--- config.mk ---
export PLATFORM = asap7
export DESIGN_NAME = wb_ddr_arbiter
export DESIGN_NICKNAME = d
export VERILOG_FILES = /design/src/rtl/wb_ddr_arbiter.sv
export SDC_FILE = /design/constraint.sdc
export NUM_CORES = 1
export LEC_CHECK = 0
export ABC_CLOCK_PERIOD_IN_PS = 495
export BUFFER_PORTS_ARGS = -buffer_cell BUFx2_ASAP7_75t_R
export CAP_MARGIN = 0
export CORE_MARGIN = 2.5
export CORE_UTILIZATION = 38
export CORNER = TC
export CTS_BUF_LIST = BUFx8_ASAP7_75t_R
export DETAILED_ROUTE_END_ITERATION = 8
export PLACE_DENSITY = 0.95
export SYNTH_ARGS = -nofsm -noshare
export SYNTH_HDL_FRONTEND = slang
export SYNTH_SLANG_ARGS = --single-unit
export TNS_END_PERCENT = 1
--- constraint.sdc ---
# times in ps, capacitances in fF
create_clock -name cpu_clk -period 495 [get_ports cpu_clk]
set_clock_uncertainty 5 [all_clocks]
set_input_delay 99 -clock cpu_clk [delete_from_list [all_inputs] [get_ports cpu_clk]]
set_output_delay 99 -clock cpu_clk [all_outputs]
set_load 5 [all_outputs]
--- src/rtl/wb_ddr_arbiter.sv ---
`default_nettype none
// ============================================================================
// Module      : wb_ddr_arbiter
// Description : Two-master Wishbone arbiter in front of the DDR wrapper slave,
//               with locked bursts, alternating priority and wait timeout.
// Revision    : 1.0 - initial release
// ============================================================================
module wb_ddr_arbiter #(
  parameter int unsigned TIMEOUT = 1023
) (
  input  logic         cpu_clk,
  input  logic         rst,
  input  logic         m0_cyc_i,
  input  logic         m0_stb_i,
  input  logic         m0_we_i,
  input  logic [2:31]  m0_adr_i,
  input  logic [0:31]  m0_dat_i,
  input  logic [0:3]   m0_sel_i,
  output logic [0:31]  m0_dat_o,
  output logic         m0_ack_o,
  output logic         m0_err_o,
  input  logic         m1_cyc_i,
  input  logic         m1_stb_i,
  input  logic         m1_we_i,
  input  logic [2:31]  m1_adr_i,
  input  logic [0:31]  m1_dat_i,
  input  logic [0:3]   m1_sel_i,
  output logic [0:31]  m1_dat_o,
  output logic         m1_ack_o,
  output logic         m1_err_o,
  output logic         s_cyc_o,
  output logic         s_stb_o,
  output logic         s_we_o,
  output logic [2:31]  s_adr_o,
  output logic [0:31]  s_dat_o,
  output logic [0:3]   s_sel_o,
  input  logic [0:31]  s_dat_i,
  input  logic         s_ack_i
);

  typedef enum logic [1:0] {
    S_IDLE   = 2'd0,
    S_BUS_M0 = 2'd1,
    S_BUS_M1 = 2'd2,
    S_ABORT  = 2'd3
  } state_t;

  localparam logic [15:0] c_wait_last = 16'(TIMEOUT - 1);

  state_t      r_state;
  logic        r_last_grant;
  logic [15:0] r_wait_cnt;

  logic w_req0, w_req1, w_bus0, w_bus1, w_abort, w_stall, w_timeout;

  assign w_req0 = m0_cyc_i & m0_stb_i;
  assign w_req1 = m1_cyc_i & m1_stb_i;

  // Reset gates the decode so every output already reads 0 while rst is high.
  assign w_bus0  = (r_state == S_BUS_M0) & ~rst;
  assign w_bus1  = (r_state == S_BUS_M1) & ~rst;
  assign w_abort = (r_state == S_ABORT)  & ~rst;

  always_comb begin
    s_cyc_o  = 1'b0;
    s_stb_o  = 1'b0;
    s_we_o   = 1'b0;
    s_adr_o  = '0;
    s_dat_o  = '0;
    s_sel_o  = '0;
    m0_dat_o = '0;
    m0_ack_o = 1'b0;
    m0_err_o = 1'b0;
    m1_dat_o = '0;
    m1_ack_o = 1'b0;
    m1_err_o = 1'b0;
    if (w_bus0) begin
      s_cyc_o  = m0_cyc_i;
      s_stb_o  = m0_stb_i;
      s_we_o   = m0_we_i;
      s_adr_o  = m0_adr_i;
      s_dat_o  = m0_dat_i;
      s_sel_o  = m0_sel_i;
      m0_ack_o = s_ack_i & m0_stb_i;
      m0_dat_o = s_dat_i;
    end else if (w_bus1) begin
      s_cyc_o  = m1_cyc_i;
      s_stb_o  = m1_stb_i;
      s_we_o   = m1_we_i;
      s_adr_o  = m1_adr_i;
      s_dat_o  = m1_dat_i;
      s_sel_o  = m1_sel_i;
      m1_ack_o = s_ack_i & m1_stb_i;
      m1_dat_o = s_dat_i;
    end
    if (w_abort) begin
      m0_err_o = ~r_last_grant;
      m1_err_o = r_last_grant;
    end
  end

  assign w_stall   = s_stb_o & ~s_ack_i;
  assign w_timeout = w_stall & (r_wait_cnt == c_wait_last);

  always_ff @(posedge cpu_clk) begin
    if (rst) begin
      r_state      <= S_IDLE;
      r_last_grant <= 1'b1;
      r_wait_cnt   <= '0;
    end else begin
      r_wait_cnt <= w_stall ? r_wait_cnt + 16'd1 : 16'd0;
      case (r_state)
        S_IDLE: begin
          // On contention the master that did not win last time goes first.
          if (w_req0 & (~w_req1 | r_last_grant)) begin
            r_state      <= S_BUS_M0;
            r_last_grant <= 1'b0;
          end else if (w_req1) begin
            r_state      <= S_BUS_M1;
            r_last_grant <= 1'b1;
          end
        end
        S_BUS_M0: begin
          if (!m0_cyc_i)      r_state <= S_IDLE;
          else if (w_timeout) r_state <= S_ABORT;
        end
        S_BUS_M1: begin
          if (!m1_cyc_i)      r_state <= S_IDLE;
          else if (w_timeout) r_state <= S_ABORT;
        end
        default: r_state <= S_IDLE;
      endcase
    end
  end

endmodule
`default_nettype wire

==> results.md, run 1 <==
* Final Setup Violations at 0
* Vias in the first global route at 3847
* CTS Buf Count at 3
* Synth warn at 1
* Global-route wire length before repair at 2.80 mm
* Final period utilization at 0.918
* Gpl congestion at 0.599
* Fin nets at 733
* Final ANT Viol Nets at 0
* Grt ovf at 0
* WP depth at 5
* Seq pwr share at 0.318
* Die W at 14.0 µm
* Fin. Hold Viols at 0
* Peak supply drop at 1.30 mV
* Clock Tree Buf Depth at 2
* CTS Hold Bufs at 0
* Detailed Route WL at 2.13 mm
* Power per cell area at 2740 nW/µm²
* M3 GRT Util at 0.218
* Clock Tree Root: BUFx8
* Status: finished clean
* Initial Util at 0.398
* Via/cell ratio at 6.80
* Internal at 99.6 µW
* Clock Latency Late Sink at 45 ps
* Ys async rst share at 0
* R2R Path End: r_wait_cnt[13]
* Mapped Cells at 271
* Clock Power Share at 0.243
* Net Switching at 48.6 µW
* Post-layout util at 0.698
* Fraction of layout cells with a size suffix above 1 at 0.714
* M2 Usage GRT at 0.167
* Sequential cell area at 5.54 µm²
* Worst Hold Class: flip-flop to flip-flop
* Placement Rows at 32
* Avg Inst Size Synth at 0.114 µm²
* Register area share after synthesis at 0.180
* CTS tree: done
* Multi-input logic area at 22.8 µm²
* Crit end category: output pin
* Least-Margin Pin Slew at 144 ps
* Largest net degree at the start of global routing at 102
* Tot GR Track Use at 0.121
* Vias at 4235
* Number of synthesized register bits at 19
* Fin crit period at 455 ps
* Count of maximum capacitance violations at 0
* Ant diodes at 0
* Cell chain of the critical path: INVx1, AND3x1, BUFx6f, AO22x1, BUFx2
* DRT M2 WL at 492 µm
* CP max-delay cell: DFFHQNx1
* Crit-path max FO at 101
* CP Data Required Time at 391 ps
* Initial drt markers at 124
* RSZ-0062 raised after global routing: false
* Chip height at 14.0 µm
* Worst Setup SP: r_state[1]
* Post-CTS Repair Setup Buffers at 0
* Die ar. at 196 µm²
* CP Capture Point: s_dat_o[7]
* Prevailing post-synth register cell: DFFHQNx1
* Post-CTS Resized at 0
* Max stage delay on crit path at 79 ps
* Crit start category: flip-flop
* Combinational power share at 0.439
* Sw frac at 0.328
* Reg2Reg Depth at 4
* Post-Syn Area at 30.9 µm²
* H-tree Lvls at 1
* Core outline area at 77.4 µm²
* CP Buf/Inv Count at 3
* Leak pwr at 0.0578 µW
* Slew headroom at 0.550
* M4 usage at 0.124
* Number of distinct library cells after synthesis at 27
* Reg clk slew, reported paths at 15 ps
* Post-DP HPWL at 1.93 mm
* DRT Pass-1 Iters at 4
* Layout area overhead at 75.2%
* Top-area cell type share of the netlist area at 0.289
* Reg-to-reg slack, setup at 208 ps
* Filler cells at 407
* Cell family with most CP delay: buffers and inverters
* GR peak layer: M3
* Highest achievable clock rate at 2200 MHz
* Slew Limit Fails at 0
* Launch instance of the worst register-to-register path: r_wait_cnt[0]
* Setup_tns at 0 ps
* M3 Wirelength at 840 µm
* Largest cells by area after synthesis: AO22x1, AND2x2, DFFHQNx1
* Clock Sinks at 19
* Synth top cells by count: AND2x2, AO22x1, BUFx2
* M4 wire len at 462 µm
* Port-buffer cells at 309
* Residual DRC at 0
* Crit path DAT at 351 ps
* Routed length per instance at 3.42 µm
* Syn_nets at 444
* Leading area contributor after synthesis: AO22x1
* # IOs at 310
* Crit Path Category: flip-flop to output pin
-- worst min-delay path, stage by stage (launching register included) --
cell	delay, ps
DFFHQNx1	54
NAND2x1	10
AND3x1	16
-- power groups by stage --
stage / Sequential, µW / Clock, µW / Combinational, µW
finish: 47.2 / 36.0 / 65.0
floorplan: 48.0 / 0 / 30.1
global route: 47.2 / 37.5 / 67.4
CTS: 47.2 / 36.1 / 65.1
detailed placement: 48.6 / 0 / 65.0
global placement: 48.6 / 0 / 64.2
-- metal layers --
metal  share of wire  vias up
M3              0.39      476
M5              0.16        0
M1                 -     1569
M7                 0        -
M4              0.22      224
M2              0.23     1966
M6                 0        0
-- flip-flops by register name (all words and copies together) (netlist names) --
name	cells
r_state	2
r_last_grant	1
r_wait_cnt	16
-- layout by cell type (no fill, tap or decap), types with 3 or more instances in the layout --
master    synthesis  routed
AND3x1           23      23
AO21x1            4       4
OR4x1             4       4
BUFx2            25     309
BUFx8             0       3
OR4x2             4       4
AND2x2           68      68
INVx1            11      11
AND4x1            4       4
NOR2x1            3       3
AO22x1           68      68
NAND2x1           9       9
DFFHQNx1         19      19
OA21x2            4       4
AND5x1            3       3
OAI21x1           3       3
OR3x1             5       5
-- through the flow --
step / power [µW] / hold WS, ps / setup slack [ps] / cells / instance area (µm²)
final: 148 / 61.6 / 40.5 / 623 / 54.1
after floorplan: 78.1 / 59.1 / 133 / 271 / 30.9
after CTS: 148 / 62.0 / 62.7 / 623 / 54.1
after global routing: 152 / 65.2 / 44.0 / 623 / 54.1
after global placement: 113 / 60.7 / 76.1 / 619 / 53.5
after detailed placement: 114 / 61.3 / 75.3 / 619 / 53.5
-- final cells by class --
cell class | instances | share of cell area
repair buffers | 311 | 0.422
multi-input cells | 214 | 0.421
flip-flops and latches | 19 | 0.102
well taps | 64 | 0.0345
clock buffers | 3 | 0.00971
inverters | 11 | 0.00890
clock inverters | 1 | 0.00108
-- logic make-up after synthesis --
group | Yosys count | share of synthesized area
compound gates | 80 | 0.333
buf+inv | 38 | 0.0822
flops | 19 | 0.180
simple gates | 131 | 0.390
xor+xnor | 3 | 0.0156
-- worst min path at each step --
stage	startpoint	to	slack, ps	depth (start not counted)
2_1_floorplan	r_wait_cnt[9]	r_wait_cnt[9]	59	2
3_3_place_gp	r_wait_cnt[9]	r_wait_cnt[9]	61	2
3_5_place_dp	r_wait_cnt[9]	r_wait_cnt[9]	61	2
6_report	r_wait_cnt[9]	r_wait_cnt[9]	62	2
4_1_cts	r_wait_cnt[9]	r_wait_cnt[9]	62	2
5_1_grt	r_wait_cnt[9]	r_wait_cnt[9]	65	2
(Power assumes the default switching activity.)
==> run 2: changes to the inputs <==
Settings changed: CORE_ASPECT_RATIO set to 1.25, CTS_BUF_LIST BUFx8_ASAP7_75t_R to BUFx8_ASAP7_75t_R BUFx16f_ASAP7_75t_R.
==> results.md, run 2 (same netlist as run 1, synthesis figures left out) <==
* Reg2Reg Depth at 4 (unchanged)
* Post-layout util at 0.701 (was 0.698)
* Post-CTS Resized at 0 (unchanged)
* Multi-input logic area at 22.8 µm² (unchanged)
* Final ANT Viol Nets at 0 (unchanged)
* Gpl congestion at 0.635 (was 0.599)
* Grt ovf at 0 (unchanged)
* Placement Rows at 36 (was 32)
* Routed length per instance at 3.51 µm (was 3.42 µm)
* CTS tree: done (unchanged)
* Tot GR Track Use at 0.125 (was 0.121)
* Global-route wire length before repair at 2.87 mm (was 2.80 mm)
* Slew headroom at 0.636 (was 0.550)
* R2R Path End: r_wait_cnt[13] (unchanged)
* Leak pwr at 0.0582 µW (was 0.0578 µW)
* Commonest non-fill, non-tap cell in the layout: BUFx2 (unchanged)
* Final Setup Violations at 0 (unchanged)
* Reg clk slew, reported paths at 15 ps (about the same)
* Ant diodes at 0 (unchanged)
* Fin crit period at 435 ps (was 455 ps)
* Launch instance of the worst register-to-register path: r_wait_cnt[0] (unchanged)
* Initial Util at 0.397 (was 0.398)
* CTS Hold Bufs at 0 (unchanged)
* Total power at 148 µW (about the same)
* Via/cell ratio at 6.78 (was 6.80)
* Non-Filler Instances at 633 (was 623)
* Status: finished clean (unchanged)
* Slew Limit Fails at 0 (unchanged)
* CP Capture Point: s_dat_o[18] (was s_dat_o[7])
* Clock Tree Buf Depth at 2 (unchanged)
* Fin. Hold Viols at 0 (unchanged)
* Power per cell area at 2720 nW/µm² (was 2740 nW/µm²)
* Layout area overhead at 76.6% (was 75.2%)
* Clock Latency Late Sink at 44 ps (was 45 ps)
* Largest net degree at the start of global routing at 89 (was 102)
* H-tree Lvls at 1 (unchanged)
* Pre-CTS setup slack at 80.6 ps (was 75.3 ps)
* Filler cells at 424 (was 407)
* Vias at 4290 (was 4235)
* Post-DP HPWL at 2.02 mm (was 1.93 mm)
* Vias in the first global route at 3985 (was 3847)
* Residual DRC at 0 (unchanged)
* Reg-to-reg slack, setup at 211 ps (was 208 ps)
* Count of maximum capacitance violations at 0 (unchanged)
* Largest reg by FF count: r_wait_cnt (unchanged)
* Most frequent cells in the layout: BUFx2, AO22x1, AND2x2 (unchanged)
* Crit-path max FO at 88 (was 101)
* Port-buffer cells at 309 (unchanged)
* Initial drt markers at 180 (was 124)
* Core outline area at 77.7 µm² (was 77.4 µm²)
* Clock Tree Root: BUFx8 (unchanged)
* Highest achievable clock rate at 2300 MHz (was 2200 MHz)
* Placed insts at 629 (was 619)
* Chip height at 15.1 µm (was 14.0 µm)
* Worst Setup SP: r_state[0] (was r_state[1])
* Post-CTS Repair Setup Buffers at 0 (unchanged)
* Peak supply drop at 1.17 mV (was 1.30 mV)
* CP Data Required Time at 391 ps (about the same)
* Detailed Route WL at 2.22 mm (was 2.13 mm)
* CTS Buf Count at 3 (unchanged)
* Worst Hold Class: flip-flop to flip-flop (unchanged)
* Crit Path Category: flip-flop to output pin (unchanged)
* Fraction of layout cells with a size suffix above 1 at 0.715 (was 0.714)
* Clock Sinks at 19 (unchanged)
* Biggest regs: r_wait_cnt (16), r_state (2), r_last_grant (1) (unchanged)
* Sequential cell area at 5.54 µm² (unchanged)
* Crit start category: flip-flop (unchanged)
* Max reg flops at 16 (unchanged)
* Setup_tns at 0 ps (unchanged)
* Least-Margin Pin Slew at 116 ps (was 144 ps)
* Fin nets at 735 (was 733)
* Crit end category: output pin (unchanged)
* Die W at 13.1 µm (was 14.0 µm)
* # IOs at 310 (unchanged)
* Crit path DAT at 331 ps (was 351 ps)
* Worst Setup Slack, final at 59.7 ps (was 40.5 ps)
* DRT Pass-1 Iters at 4 (unchanged)
* Final period utilization at 0.879 (was 0.918)
* RSZ-0062 raised after global routing: false (unchanged)
* Die ar. at 197 µm² (was 196 µm²)
==> run 2: changes by cell type in the layout (fill, tap and decap cells not counted) <==
cell,previous run,this run
BUFx3,0,2
==> run 2: per-stage QoR <==
| step | area [µm²] | hold WS (ps) |
|---|---|---|
| 6_report | 54.5 | 61.3 |
| 5_1_grt | 54.5 | 64.3 |
| 4_1_cts | 54.5 | 61.5 |
| 3_5_place_dp | 53.9 | 60.8 |
| 3_3_place_gp | 53.9 | 61.4 |
| 2_1_floorplan | 30.9 | 59.1 |
==> run 2: area by class of cell <==
cell class                      instances  area share
Sequential cell                        19       0.102
Tap cell                               72      0.0385
Multi-Input combinational cell        214       0.418
Clock inverter                          1     0.00107
Timing Repair Buffer                  313       0.422
Clock buffer                            3     0.00964
Inverter                               11     0.00883
==> run 2: report_power, final <==
part | switching [µW] | total (µW) | internal (µW)
registers | 0.965 | 47.2 | 46.2
logic | 32.8 | 65.2 | 32.3
clock network | 14.9 | 36.0 | 21.1
==> run 2: critical path, cell delays in order, from the launching register on <==
cell,delay (ps)
DFFHQNx1,77
INVx1,36
AND3x1,37
BUFx6f,41
AO22x1,38
BUFx2,30
==> run 2: per-layer routing <==
layer  vias up  global-route usage  routed length [µm]
M4         177               0.143                 543
M2        2065               0.185                 550
M6           0                   0                   0
M1        1573                   -                   -
M7           -                   0                   0
M5           0              0.0895                 296
M3         475               0.213                 831
==> run 2: how the worst min path moves through the flow <==
stage,start,end,depth (start not counted)
6_report,r_wait_cnt[9],r_wait_cnt[9],2
2_1_floorplan,r_wait_cnt[9],r_wait_cnt[9],2
3_3_place_gp,r_wait_cnt[9],r_wait_cnt[9],2
5_1_grt,r_wait_cnt[9],r_wait_cnt[9],2
3_5_place_dp,r_wait_cnt[9],r_wait_cnt[9],2
4_1_cts,r_wait_cnt[9],r_wait_cnt[9],2
==> run 3: changes to the inputs <==
Settings changed: ABC_CLOCK_PERIOD_IN_PS 495 to 480, CORE_UTILIZATION 38 to 35.
Clock period 495 ps to 480 ps, I/O delays scaled along.
==> results.md, run 3 (same netlist as run 1, synthesis figures left out) <==
* R2R Path End: r_wait_cnt[13] (unchanged)
* Tot GR Track Use at 0.114 (was 0.125)
* Reg2Reg Depth at 4 (unchanged)
* Detailed Route WL at 2.11 mm (was 2.22 mm)
* Biggest regs: r_wait_cnt (16), r_state (2), r_last_grant (1) (unchanged)
* Cell chain of the critical path: INVx1, AND3x1, BUFx6f, AND2x2, BUFx2 (was INVx1, AND3x1, BUFx6f, AO22x1, BUFx2)
* Slew Limit Fails at 0 (unchanged)
* Total power at 153 µW (was 148 µW)
* Clock Tree Buf Depth at 2 (unchanged)
* CP Data Required Time at 379 ps (was 391 ps)
* M3 Wirelength at 767 µm (was 831 µm)
* Filler cells at 461 (was 424)
* CTS Hold Bufs at 0 (unchanged)
* RSZ-0062 raised after global routing: false (unchanged)
* Fin nets at 735 (unchanged)
* Worst hold slack at 62.1 ps (was 61.3 ps)
* Clock Sinks at 19 (unchanged)
* Finished Cell Area at 54.6 µm² (was 54.5 µm²)
* CP max-delay cell: DFFHQNx1 (unchanged)
* Initial Util at 0.362 (was 0.397)
* Vias in the first global route at 4025 (was 3985)
* Clock Tree Root: BUFx8 (unchanged)
* Crit path DAT at 332 ps (was 331 ps)
* Vias at 4331 (was 4290)
* Gpl congestion at 0.589 (was 0.635)
* CP Buf/Inv Count at 3 (unchanged)
* Reg-to-reg slack, setup at 192 ps (was 211 ps)
* Leak pwr at 0.0582 µW (unchanged)
* Highest achievable clock rate at 2310 MHz
* Post-DP HPWL at 1.90 mm (was 2.02 mm)
* Chip height at 15.5 µm (was 15.1 µm)
* # IOs at 310 (unchanged)
* Most frequent cells in the layout: BUFx2, AO22x1, AND2x2 (unchanged)
* Slew headroom at 0.608 (was 0.636)
* Post-CTS Repair Setup Buffers at 0 (unchanged)
* Core outline area at 85.3 µm² (was 77.7 µm²)
* Hold Crit Depth at 2 (unchanged)
* Crit start category: flip-flop (unchanged)
* Reg clk slew, reported paths at 15 ps (about the same)
* M4 wire len at 461 µm (was 543 µm)
* Largest net degree at the start of global routing at 71 (was 89)
* Post-CTS Resized at 0 (unchanged)
* Post-layout util at 0.640 (was 0.701)
* Commonest non-fill, non-tap cell in the layout: BUFx2 (unchanged)
* Multi-input logic area at 22.8 µm² (unchanged)
* Crit Path Category: flip-flop to output pin (unchanged)
* Placement Cell Area at 54.0 µm² (was 53.9 µm²)
* Worst hold endpoint: r_wait_cnt[9] (unchanged)
* Port-buffer cells at 309 (unchanged)
* Fin. Hold Viols at 0 (unchanged)
* Sequential cell area at 5.54 µm² (unchanged)
* Final Setup Violations at 0 (unchanged)
* Layout area overhead at 76.9% (was 76.6%)
* Largest reg by FF count: r_wait_cnt (unchanged)
* Initial drt markers at 118 (was 180)
* Least-Margin Pin Slew at 125 ps (was 116 ps)
* Final period utilization at 0.902
* DRT Pass-1 Iters at 4 (unchanged)
* Via/cell ratio at 6.80 (was 6.78)
* Routed length per instance at 3.31 µm (was 3.51 µm)
* Max stage delay on crit path at 78 ps (was 77 ps)
* Residual DRC at 0 (unchanged)
* Die ar. at 208 µm² (was 197 µm²)
* Fin crit period at 433 ps
* Count of maximum capacitance violations at 0 (unchanged)
* Ant diodes at 0 (unchanged)
* Worst Hold Class: flip-flop to flip-flop (unchanged)
* Crit end category: output pin (unchanged)
* Clock Latency Late Sink at 45 ps (was 44 ps)
* CTS tree: done (unchanged)
* Final ANT Viol Nets at 0 (unchanged)
* Peak supply drop at 1.13 mV (was 1.17 mV)
* Cell family with most CP delay: buffers and inverters (unchanged)
* Status: finished clean (unchanged)
* Grt ovf at 0 (unchanged)
* Global-route wire length before repair at 2.83 mm (was 2.87 mm)
* H-tree Lvls at 1 (unchanged)
* Setup_tns at 0 ps (unchanged)
* Power per cell area at 2800 nW/µm² (was 2720 nW/µm²)
* Launch instance of the worst register-to-register path: r_wait_cnt[0] (unchanged)
* Min-Delay Startpoint: r_wait_cnt[9] (unchanged)
* Placement Rows at 38 (was 36)
* Fraction of layout cells with a size suffix above 1 at 0.715 (unchanged)
* CTS Buf Count at 3 (unchanged)
* Max reg flops at 16 (unchanged)
* Crit-path max FO at 70 (was 88)
* Die W at 13.4 µm (was 13.1 µm)
* DRT M2 WL at 599 µm (was 550 µm)
-- run 3: cell counts in the layout (fill, tap and decap cells not counted) --
Identical to the previous run, type by type.
-- run 3: per-layer routing --
metal | vias to the layer above | global-route usage | share of wire
M6 | 2 | 0 | 0
M5 | 2 | 0.0836 | 0.13
M2 | 2095 | 0.190 | 0.28
M7 | - | 0 | 0.0019
M1 | 1573 | - | -
M4 | 171 | 0.116 | 0.22
M3 | 488 | 0.185 | 0.36
-- run 3: power breakdown --
group          switching (µW)  total [µW]  leakage [µW]  internal (µW)
registers                1.02        48.7       0.00416           47.7
logic                    33.5        66.9        0.0532           33.3
clock network            15.7        37.5      0.000767           21.8
total                    50.2         153        0.0582            103
-- run 3: how the worst max path moves through the flow --
stage / start / to / slack, ps / cells after the start
after global routing: r_state[1] / s_sel_o[3] / 39 / 5
after CTS: r_state[1] / s_sel_o[3] / 56 / 5
after floorplan: rst / s_dat_o[1] / 124 / 5
after detailed placement: rst / s_sel_o[3] / 70 / 6
after global placement: rst / s_dat_o[3] / 73 / 6
final: r_state[0] / m0_dat_o[20] / 47 / 5
-- run 3: tightest hold or removal path: stages, from the launching register on --
cell and delay [ps]:
DFFHQNx1 54, NAND2x1 11, AND3x1 16
-- run 3: cell type report --
| cell class | count | area share |
|---|---|---|
| flip-flops and latches | 19 | 0.101 |
| inverters | 11 | 0.00881 |
| clock buffers | 3 | 0.00962 |
| repair buffers | 313 | 0.421 |
| clock inverters | 1 | 0.00107 |
| multi-input cells | 214 | 0.417 |
| well taps | 76 | 0.0406 |
-- run 3: through the flow --
| stage | setup WS [ps] | cells |
|---|---|---|
| after CTS | 55.6 | 637 |
| after detailed placement | 69.6 | 633 |
| after floorplan | 124 | 271 |
| after global placement | 72.7 | 633 |
| after global routing | 39.2 | 637 |
| final | 47.2 | 637 |
